[src/rtl/mux_pkg.sv]
// mux_pkg: shared definitions for the round-robin / explicit-select mux.
//   MODE_SEL / MODE_RR : encodings of the 1-bit mode input
//   ostate_t           : output register occupancy (EMPTY / FULL)
//   sel_w()            : width of a channel index, never less than 1
package mux_pkg;

    localparam logic MODE_SEL = 1'b0;
    localparam logic MODE_RR  = 1'b1;

    typedef enum logic {
        EMPTY = 1'b0,
        FULL  = 1'b1
    } ostate_t;

    function automatic int sel_w(input int n);
        return (n > 2) ? $clog2(n) : 1;
    endfunction

endpackage

[src/rtl/rr_arbiter.sv]
// rr_arbiter: grant generation for rr_mux_n.
//   clk, reset : clock, synchronous active-high reset (clears ptr)
//   mode       : MODE_SEL = explicit sel, MODE_RR = round-robin from ptr
//   sel        : explicit channel index (ignored in MODE_RR)
//   in_valid   : per-channel request
//   take       : output register can accept a word this cycle
//   grant      : one-hot (or zero) grant, independent of take
//   gnt_idx    : index of the granted channel (0 when no grant)
module rr_arbiter
    import mux_pkg::*;
#(
    parameter int CHANNELS = 4,
    parameter int SELW     = sel_w(CHANNELS)
) (
    input  logic                clk,
    input  logic                reset,
    input  logic                mode,
    input  logic [SELW-1:0]     sel,
    input  logic [CHANNELS-1:0] in_valid,
    input  logic                take,
    output logic [CHANNELS-1:0] grant,
    output logic [SELW-1:0]     gnt_idx
);

    logic [SELW-1:0] ptr;
    logic            found;
    int              idx;

    always_comb begin
        grant   = '0;
        gnt_idx = '0;
        found   = 1'b0;
        idx     = 0;
        if (mode == MODE_SEL) begin
            // Out-of-range sel simply matches no channel.
            for (int i = 0; i < CHANNELS; i++) begin
                if (int'(sel) == i && in_valid[i]) begin
                    grant[i] = 1'b1;
                    gnt_idx  = SELW'(i);
                end
            end
        end else begin
            // Search ptr, ptr+1, ... wrapping at CHANNELS (not 2^SELW).
            for (int k = 0; k < CHANNELS; k++) begin
                idx = int'(ptr) + k;
                if (idx >= CHANNELS) idx = idx - CHANNELS;
                if (!found && in_valid[idx]) begin
                    found      = 1'b1;
                    grant[idx] = 1'b1;
                    gnt_idx    = SELW'(idx);
                end
            end
        end
    end

    // ptr only moves on a round-robin transfer.
    always_ff @(posedge clk) begin
        if (reset) begin
            ptr <= '0;
        end else if (mode == MODE_RR && take && |grant) begin
            if (int'(gnt_idx) == CHANNELS - 1) ptr <= '0;
            else                               ptr <= gnt_idx + 1'b1;
        end
    end

endmodule

[src/rtl/rr_mux_n.sv]
// rr_mux_n: N-channel mux into a one-entry registered output with
// valid/ready handshakes on both sides.
//   clk, reset : clock, synchronous active-high reset
//   in_data    : CHANNELS*WIDTH flattened input data, channel i at [i*WIDTH +: WIDTH]
//   in_valid   : per-channel valid
//   in_ready   : per-channel ready, at most one bit set
//   mode, sel  : grant mode (explicit sel / round-robin) and explicit select
//   out_data   : registered data of the selected channel
//   out_chan   : channel index of out_data
//   out_valid  : output register holds an undelivered word
//   out_ready  : downstream accepts the word
module rr_mux_n
    import mux_pkg::*;
#(
    parameter int WIDTH    = 16,
    parameter int CHANNELS = 4,
    localparam int SELW    = sel_w(CHANNELS)
) (
    input  logic                      clk,
    input  logic                      reset,
    input  logic [CHANNELS*WIDTH-1:0] in_data,
    input  logic [CHANNELS-1:0]       in_valid,
    output logic [CHANNELS-1:0]       in_ready,
    input  logic                      mode,
    input  logic [SELW-1:0]           sel,
    output logic [WIDTH-1:0]          out_data,
    output logic [SELW-1:0]           out_chan,
    output logic                      out_valid,
    input  logic                      out_ready
);

    ostate_t             state, state_n;
    logic                load_en, take, xfer;
    logic [CHANNELS-1:0] grant;
    logic [SELW-1:0]     gnt_idx;
    logic [WIDTH-1:0]    gnt_data;

    assign out_valid = (state == FULL);
    assign load_en   = !out_valid || out_ready;
    // Reset blocks acceptance so nothing is lost in the cycle being cleared.
    assign take      = load_en && !reset;
    assign in_ready  = grant & {CHANNELS{take}};
    assign xfer      = |(in_valid & in_ready);

    rr_arbiter #(
        .CHANNELS (CHANNELS),
        .SELW     (SELW)
    ) u_arb (
        .clk      (clk),
        .reset    (reset),
        .mode     (mode),
        .sel      (sel),
        .in_valid (in_valid),
        .take     (take),
        .grant    (grant),
        .gnt_idx  (gnt_idx)
    );

    // grant is one-hot, so an AND-OR select is sufficient.
    always_comb begin
        gnt_data = '0;
        for (int i = 0; i < CHANNELS; i++) begin
            if (grant[i]) gnt_data = gnt_data | in_data[i*WIDTH +: WIDTH];
        end
    end

    always_comb begin
        state_n = state;
        case (state)
            EMPTY:   if (xfer) state_n = FULL;
            FULL:    if (xfer) state_n = FULL;
                     else if (out_ready) state_n = EMPTY;
            default: state_n = EMPTY;
        endcase
    end

    always_ff @(posedge clk) begin
        if (reset) state <= EMPTY;
        else       state <= state_n;
    end

    // Data and channel hold whenever nothing new is loaded.
    always_ff @(posedge clk) begin
        if (reset) begin
            out_data <= '0;
            out_chan <= '0;
        end else if (xfer) begin
            out_data <= gnt_data;
            out_chan <= gnt_idx;
        end
    end

endmodule

[config.mk]
export PLATFORM = ihp-sg13g2
export DESIGN_NAME = rr_mux_n
export DESIGN_NICKNAME = d
export VERILOG_FILES = /design/src/rtl/mux_pkg.sv /design/src/rtl/rr_arbiter.sv /design/src/rtl/rr_mux_n.sv
export SDC_FILE = /design/constraint.sdc
export NUM_CORES = 1
export LEC_CHECK = 0
export BUFFER_PORTS_ARGS = -buffer_cell sg13g2_buf_2
export CAP_MARGIN = 20
export CORE_UTILIZATION = 45
export CTS_BUF_LIST = sg13g2_buf_4 sg13g2_buf_8
export CTS_CLUSTER_SIZE = 4
export DETAILED_ROUTE_END_ITERATION = 16
export PLACE_DENSITY_LB_ADDON = 0.1
export SLEW_MARGIN = 20
export SYNTH_ARGS = -nofsm -noshare
export SYNTH_HDL_FRONTEND = slang
export SYNTH_HIERARCHICAL = 1
export SYNTH_SLANG_ARGS = --single-unit
[constraint.sdc]
create_clock -name clk -period 2.5 [get_ports clk]
set_clock_uncertainty 0.15 [all_clocks]
set_input_delay 0.5 -clock clk [delete_from_list [all_inputs] [get_ports clk]]
set_output_delay 0.5 -clock clk [all_outputs]
set_load 0.05 [all_outputs]
==> results of run 1 <==
## sequential cells by signal (all words and copies together), names as in the netlist
name and flops:
out_data 16, u_arb/ptr 2, out_chan 2, out_valid 1
## final cells by class
type	instances	area, um2
Multi-Input combinational cell	157	1720
Inverter	8	45.4
Sequential cell	21	1030
Tie cell	21	152
Timing Repair Buffer	117	1030
Fill cell	381	2460
Clock inverter	3	16.3
Clock buffer	5	72.6
## power by group
part	internal (W)	switching (W)
registers	0.000490	0.0000103
clock network	0.0000773	0.0000768
logic	0.000110	0.000138
total	0.000678	0.000225
## through the flow
stage / worst slack [ns] / std cells / area (um2) / total power (W)
floorplan: 0.371 / 222 / 3210 / 0.000679
global placement: 0.254 / 324 / 3970 / 0.000751
detailed placement: 0.217 / 324 / 3970 / 0.000754
CTS: 0.257 / 332 / 4060 / 0.000907
global route: 0.140 / 332 / 4060 / 0.000942
finish: 0.280 / 332 / 4060 / 0.000903
## routing by layer
| metal | global-route usage | up-vias |
|---|---|---|
| Metal3 | 0.138 | 17 |
| Metal1 | - | 982 |
| Metal4 | 0 | 0 |
| Metal2 | 0.178 | 828 |
| Metal5 | 0 | - |
## kinds of logic (layout without fill, tap and decap cells)
logic type,after synthesis,count (layout),share of synthesized area
mux,22,22,0.131
flops,21,21,0.335
buf+inv,23,133,0.102
simple gates,72,72,0.197
other cells,2,21,0.00472
compound gates,63,63,0.230
## worst max path at each step
stage,startpoint,to,slack [ns],depth (start not counted)
final,in_valid[3],in_ready[1],0.28,8
after detailed placement,in_valid[0],out_data[1],0.22,10
after global routing,in_valid[3],in_ready[1],0.14,8
after floorplan,in_valid[0],in_ready[1],0.37,8
after global placement,in_valid[3],in_ready[1],0.25,8
after CTS,in_valid[3],in_ready[1],0.26,8
## synth_stat cells (all sizes together)
| cell | count | area [um2] |
|---|---|---|
| nand2b | 2 | 18.1 |
| a22oi | 38 | 412 |
| tiehi | 2 | 14.5 |
| nor2 | 10 | 72.6 |
| nand2 | 19 | 138 |
| buf | 15 | 269 |
| and2 | 9 | 81.6 |
| dfrbpq | 21 | 1030 |
| a221oi | 7 | 102 |
| mux2 | 22 | 401 |
| inv | 8 | 45.4 |
| o21ai | 5 | 45.4 |
| nand3b | 1 | 12.7 |
| nor2b | 27 | 245 |
| a21oi | 6 | 59.9 |
| a21o | 7 | 88.9 |
| nor3 | 1 | 9.07 |
| nand3 | 1 | 9.07 |
| or2 | 2 | 20.0 |
## critical path, cell delays in order
cell,delay [ns]
buf_2,0.10
or2_2,0.15
a221oi_1,0.21
a22oi_1,0.10
inv_1,0.08
buf_1,0.16
and2_1,0.12
buf_2,0.15
==> flow_summary.toml, run 1 <==
[timing]
fin_crit_sh = 0.888
hold_viol = 0
drv_fanout = 0
slew_viol_final = 0
fin_tns_setup_ns = 0
tightest_slew_ns = 0.296
fmax_ghz = 0.450
final.min_clock_period_ns = 2.22
holdWs_ns = 0.198
slew_headroom = 0.882
finalSetupViolations = 0
rsz0062_at_grt = "no"

[global_route]
gr-total-overflow = 0
track_usage = 0.0778
antenna_found_initial = 0
grt_pass1_vias = 1933
grt_max_degree = 9
grt_pass1_wl_um = 12200

[critical_path]
regToRegSetupSlack_ns = 0.50
timing.rr.end = "out_data[1]"
cp.arrival_ns = 1.57
required_ns = 1.85
end_kind = "output pin"
critical_path.max_fanout = 8
reg2reg_from = "u_arb/ptr[1]"
start_kind = "primary input"
worstSetupPathType = "primary input to output pin"
r2r_cells = 9

[pwr]
leakagePower_nw = 170
power_density_nw_per_um2 = 223
peakVddDrop_mv = 3.21

[status]
status = "finished clean"

[clock_tree]
root_buffer = "buf_4"
htreeDepth = 2
cts_setup_buffers = 0
numCtsBuffers = 5
holdBufCountCts = 0
cts_tree = "built"
postCtsResizedCells = 0
clk_pin_slew_ns = 0.05
cts_max_path_buffers = 2
clock_latency_ns = 0.19
cts_sinks = 21

[logic_synthesis]
syn_area_um2 = 3070
ys_warn_count = 4
ys_ff_latch = 21
syn_area_per_cell_um2 = 15.1
synth_cells = 203
yosys.cell_types.count = 26
seq_area_frac_synth = 0.335

[layout]
final_common_cell = "buf_2"
drive_gt1_frac = 0.319
layout_common_cells = "buf_2, a22oi_1, nor2b_1"
final_nets = 405
syn_to_final_growth_pct = 32.0
final_core_util = 0.623
antenna_cells = 0

[floorplan]
die_w_um = 118
initial_utilization = 0.472
n_tap_cell = 0
dieArea_um2 = 13800
fp.dieH_um = 118
ios = 97
num_rows = 21
core_area_um2 = 6520

[drt]
wl_per_cell_um = 24.2
dr.first_iter.drc_count = 50
drtAntennaViolNets = 0
num_vias = 1827
drcViolationCount = 0
vias_per_cell = 5.50
routed-wl-metal3_um = 3820
wl_metal2_um = 4170
metal4_length_um = 45
wl_um = 8030
highest-signal-layer = "Metal4"
dr.pass1.iters = 4

[placed_design]
routabilityCongestion = 0.574
place_hpwl_um = 6830
port_buffers = 96

[hold_path]
holdPathStages = 2
min_to = "out_valid"
hold_class = "register to register"
worstHoldStart = "out_valid"

[job]
maxCapViolCount = 0
Power figures use the tool's default switching activity.
==> run 2, diff against run 1 <==
--- a/config.mk
+++ b/config.mk
@@ -7,10 +7,12 @@
 export LEC_CHECK = 0
 export BUFFER_PORTS_ARGS = -buffer_cell sg13g2_buf_2
 export CAP_MARGIN = 20
-export CORE_UTILIZATION = 45
+export CORE_MARGIN = 20
+export CORE_UTILIZATION = 35
 export CTS_BUF_LIST = sg13g2_buf_4 sg13g2_buf_8
 export CTS_CLUSTER_SIZE = 4
 export DETAILED_ROUTE_END_ITERATION = 16
+export GPL_ROUTABILITY_DRIVEN = 1
 export PLACE_DENSITY_LB_ADDON = 0.1
 export SLEW_MARGIN = 20
 export SYNTH_ARGS = -nofsm -noshare
==> flow_summary.toml, run 2 (synthesis gave the netlist of run 1 again) <==
[status]
status = "finished clean"

[layout]
antenna_cells = 0
layout_common_cells = "buf_2, a22oi_1, nor2b_1, buf_1"
drive_gt1_frac = 0.317
final_nets = 407
syn_to_final_growth_pct = 32.5
largest_reg_flops = 16
final_common_cell = "buf_2"
nFillCells = 541
top_register = "out_data"
top_regs = "out_data: 16 flops, out_chan: 2 flops, u_arb/ptr: 2 flops"

[critical_path]
cp.arrival_ns = 1.53
end_kind = "output pin"
cpMaxStageDelayCell = "or2_2"
required_ns = 1.85
critical_path.max_fanout = 8
worstPathCellList = "buf_2, or2_2, a21o_1, a21oi_1, a21o_1, and2_1, buf_1, and2_1, buf_2"
timing.critical_path.max_delay_family = "buffers and inverters"
path_buf_inv = 3
start_kind = "primary input"
worstSetupPathType = "primary input to output pin"
critPathMaxStageDelay_ns = 0.15

[global_route]
gr-total-overflow = 0
track_usage = 0.0667
grt_pass1_vias = 1934
grt_pass1_wl_um = 13000
grt_max_degree = 9
antenna_found_initial = 0

[floorplan]
ios = 97
core_area_um2 = 8450
die_w_um = 134
n_tap_cell = 0
dieArea_um2 = 17900
num_rows = 24
fp.dieH_um = 134
initial_utilization = 0.364

[drt]
wl_metal2_um = 4450
drcViolationCount = 0
highest-signal-layer = "Metal4"
dr.pass1.iters = 4
wl_um = 8660
dr.first_iter.drc_count = 99
vias_per_cell = 5.48
metal4_length_um = 74
routed-wl-metal3_um = 4140
num_vias = 1830
wl_per_cell_um = 25.9
drtAntennaViolNets = 0

[timing]
drv_fanout = 0
rsz0062_at_grt = "no"
hold_viol = 0
slew_viol_final = 0
final.min_clock_period_ns = 2.18
slew_headroom = 0.853
fmax_ghz = 0.458
holdWs_ns = 0.189
fin_tns_setup_ns = 0
finalSetupViolations = 0
fin_crit_sh = 0.873
tightest_slew_ns = 0.367

[clock_tree]
cts_setup_buffers = 0
postCtsResizedCells = 0
cts_sinks = 21
cts_max_path_buffers = 2
clock_latency_ns = 0.19
root_buffer = "buf_4"
cts_tree = "built"
htreeDepth = 2
clk_pin_slew_ns = 0.04
numCtsBuffers = 5
holdBufCountCts = 0

[pwr]
peakVddDrop_mv = 3.35
power_density_nw_per_um2 = 223
leakagePower_nw = 289

[placed_design]
routabilityCongestion = 0.544
place_hpwl_um = 7320
port_buffers = 96

[hold_path]
hold_class = "register to register"

[job]
maxCapViolCount = 0
[run 2: cell types whose count changed in the layout (fill, tap and decap cells not counted), sizes merged]
cell	before	now
buf	122	124
[run 2: area by class of cell]
| cell class | count | area [um2] | share of cell area |
|---|---|---|---|
| Timing Repair Buffer | 119 | 1040 | 0.255 |
| Clock buffer | 5 | 72.6 | 0.0178 |
| Multi-Input combinational cell | 157 | 1720 | 0.422 |
| Inverter | 8 | 45.4 | 0.0111 |
| Clock inverter | 3 | 16.3 | 0.00401 |
| Tie cell | 21 | 152 | 0.0374 |
| Sequential cell | 21 | 1030 | 0.253 |
[run 2: final timing paths]
check                 endpoint          from  slack, ns  cells past startpoint
hold / removal       out_valid     out_valid       0.19                      2
hold reg to reg      out_valid     out_valid       0.19                      2
setup / recovery   in_ready[2]   in_valid[3]       0.32                      9
setup reg to reg  out_data[13]  u_arb/ptr[1]       0.53                      9
[run 2: worst min-delay path, stage by stage, from the launching register on]
cell and delay (ns):
dfrbpq_1 0.20, nand2b_1 0.06, a21oi_1 0.05
[run 2: metrics by stage]
stage / util / area [um2] / setup WS (ns) / power (W) / instances
CTS: 0.482 / 4070 / 0.315 / 0.000915 / 334
global placement: 0.471 / 3980 / 0.184 / 0.000757 / 326
finish: 0.482 / 4070 / 0.317 / 0.000906 / 334
detailed placement: 0.471 / 3980 / 0.151 / 0.000757 / 326
global route: 0.482 / 4070 / 0.221 / 0.000950 / 334
floorplan: - / 3210 / 0.371 / 0.000679 / 222
[run 2: power by group]
part	switching, W	internal [W]
combinational	0.000138	0.000112
sequential	0.00000995	0.000490
clock	0.0000789	0.0000773
total	0.000227	0.000679
[run 2: metal layers]
layer | GRT usage | up-vias
Metal4 | 0 | 0
Metal2 | 0.165 | 822
Metal3 | 0.109 | 19
Metal1 | - | 989
Metal5 | 0 | -
==> run 3, diff against run 2 <==
==> constraint.sdc (replaced) <==
create_clock -name clk -period 1.79 [get_ports clk]
set_clock_uncertainty 0.15 [all_clocks]
set_input_delay 0.358 -clock clk [delete_from_list [all_inputs] [get_ports clk]]
set_output_delay 0.358 -clock clk [all_outputs]
set_load 0.05 [all_outputs]
==> flow_summary.toml, run 3 (synthesis gave the netlist of run 1 again) <==
[clock_tree]
cts_sinks = 21
htreeDepth = 2
cts_max_path_buffers = 2
root_buffer = "buf_4"
cts_tree = "built"
clock_latency_ns = 0.19
clk_pin_slew_ns = 0.04
numCtsBuffers = 5

[critical_path]
end_kind = "output pin"
cp.arrival_ns = 1.23
required_ns = 1.28
cpMaxStageDelayCell = "buf_2"
start_kind = "primary input"
critPathMaxStageDelay_ns = 0.14
cp_common_cell = "buf_2"
critical_path.max_fanout = 5
worstSetupPathType = "primary input to output pin"
worstPathCellList = "buf_8, buf_1, nor2b_1, o21ai_1, a22oi_1, nor2_1, buf_2, and2_1, buf_2"

[status]
status = "finished clean"

[pwr]
power_density_nw_per_um2 = 294
peakVddDrop_mv = 2.46
p_clk_frac = 0.165
p_sw_w = 0.000324
combinationalPowerShare = 0.297
p_sw_frac = 0.249
leakagePower_nw = 270
p_int_w = 0.000975
power_w = 0.00130
p_seq_frac = 0.538

[global_route]
gr-total-overflow = 0
antenna_found_initial = 0
track_usage = 0.0662
grt_pass1_vias = 2039
grt_max_degree = 9
grt_pass1_wl_um = 13000

[floorplan]
n_tap_cell = 0
core_area_um2 = 8450
fp.dieH_um = 134
ios = 97
initial_utilization = 0.364
dieArea_um2 = 17900
num_rows = 24
die_w_um = 134

[timing]
timing.final.ws_setup_ns = 0.0544
fmax_ghz = 0.576
final.min_clock_period_ns = 1.74
slew_headroom = 0.915
hold_viol = 0
slew_viol_final = 0
drv_fanout = 0
fin_crit_sh = 0.970
tightest_slew_ns = 0.213
finalSetupViolations = 0

[layout]
drive_gt1_frac = 0.335
layout_common_cells = "buf_2, buf_1, a22oi_1, nor2b_1"
antenna_cells = 0
syn_to_final_growth_pct = 43.6
nFillCells = 546
largest_reg_flops = 16
top_regs = "out_data: 16 flops, out_chan: 2 flops, u_arb/ptr: 2 flops"
final_nets = 434
fin_cells = 361
top_register = "out_data"
final_common_cell = "buf_2"

[drt]
wl_um = 8900
drcViolationCount = 0
dr.pass1.iters = 4
vias_per_cell = 5.35
wl_per_cell_um = 24.7
num_vias = 1933
drtAntennaViolNets = 0
dr.first_iter.drc_count = 100

[placed_design]
place_inst = 350
pre_cts_ws_ns = -0.101
place_hpwl_um = 7540
routabilityCongestion = 0.550
port_buffers = 96

[job]
maxCapViolCount = 0

[hold_path]
hold_class = "register to register"
[run 3: cell types whose count changed in the layout (fill, tap and decap cells not counted), sizes merged]
cell,before,now
buf,124,151
[run 3: stage by stage]
step                      TNS (ns)   util  cell area, um2  hold slack, ns
final                            0  0.523            4410           0.197
after global routing       -0.0642  0.523            4410           0.224
after CTS                  -0.0268  0.506            4270           0.197
after detailed placement     -1.88  0.494            4170           0.180
after global placement       -1.69  0.494            4170           0.172
after floorplan             -0.280      -            3240           0.287
[run 3: power groups by stage]
stage	Sequential [W]	Clock (W)	Combinational, W
final	0.000699	0.000215	0.000386
after detailed placement	0.000707	0	0.000365
after CTS	0.000699	0.000224	0.000367
after global routing	0.000702	0.000238	0.000415
after floorplan	0.000760	0	0.000191
after global placement	0.000707	0	0.000363
[run 3: final cells by class]
class,count,area [um2],area share
Tie cell,21,152,0.0345
Clock inverter,3,16.3,0.00370
Sequential cell,21,1030,0.234
Clock buffer,5,72.6,0.0164
Inverter,8,47.2,0.0107
Timing Repair Buffer,146,1360,0.308
Multi-Input combinational cell,157,1730,0.393
[run 3: what timing repair did]
action,in CTS,in global routing
hold buffers,0,0
pin swaps,0,7
gates resized for setup,6,16
setup buffers,0,4
endpoints found under the setup margin,4,22
[run 3: layer usage]
layer   global-route usage  vias up  wire, um
Metal2               0.153      869      4440
Metal5                   0        -         6
Metal3               0.116       18      4410
Metal4                   0        2        45
Metal1                   -     1044         -
[run 3: worst paths after layout]
path | start | to | slack [ns] | cells after the start
setup / recovery | in_valid[0] | in_ready[3] | 0.05 | 9
hold / removal | out_valid | out_valid | 0.20 | 2
setup reg to reg | u_arb/ptr[1] | out_data[3] | 0.11 | 9
hold reg to reg | out_valid | out_valid | 0.20 | 2
[run 3: worst max-delay path, delay by kind of cell]
family                 cells  cell delay (ns)
and+or+nand+nor            3             0.29
AOI/OAI and AO/OA          2             0.16
buffers and inverters      4             0.40
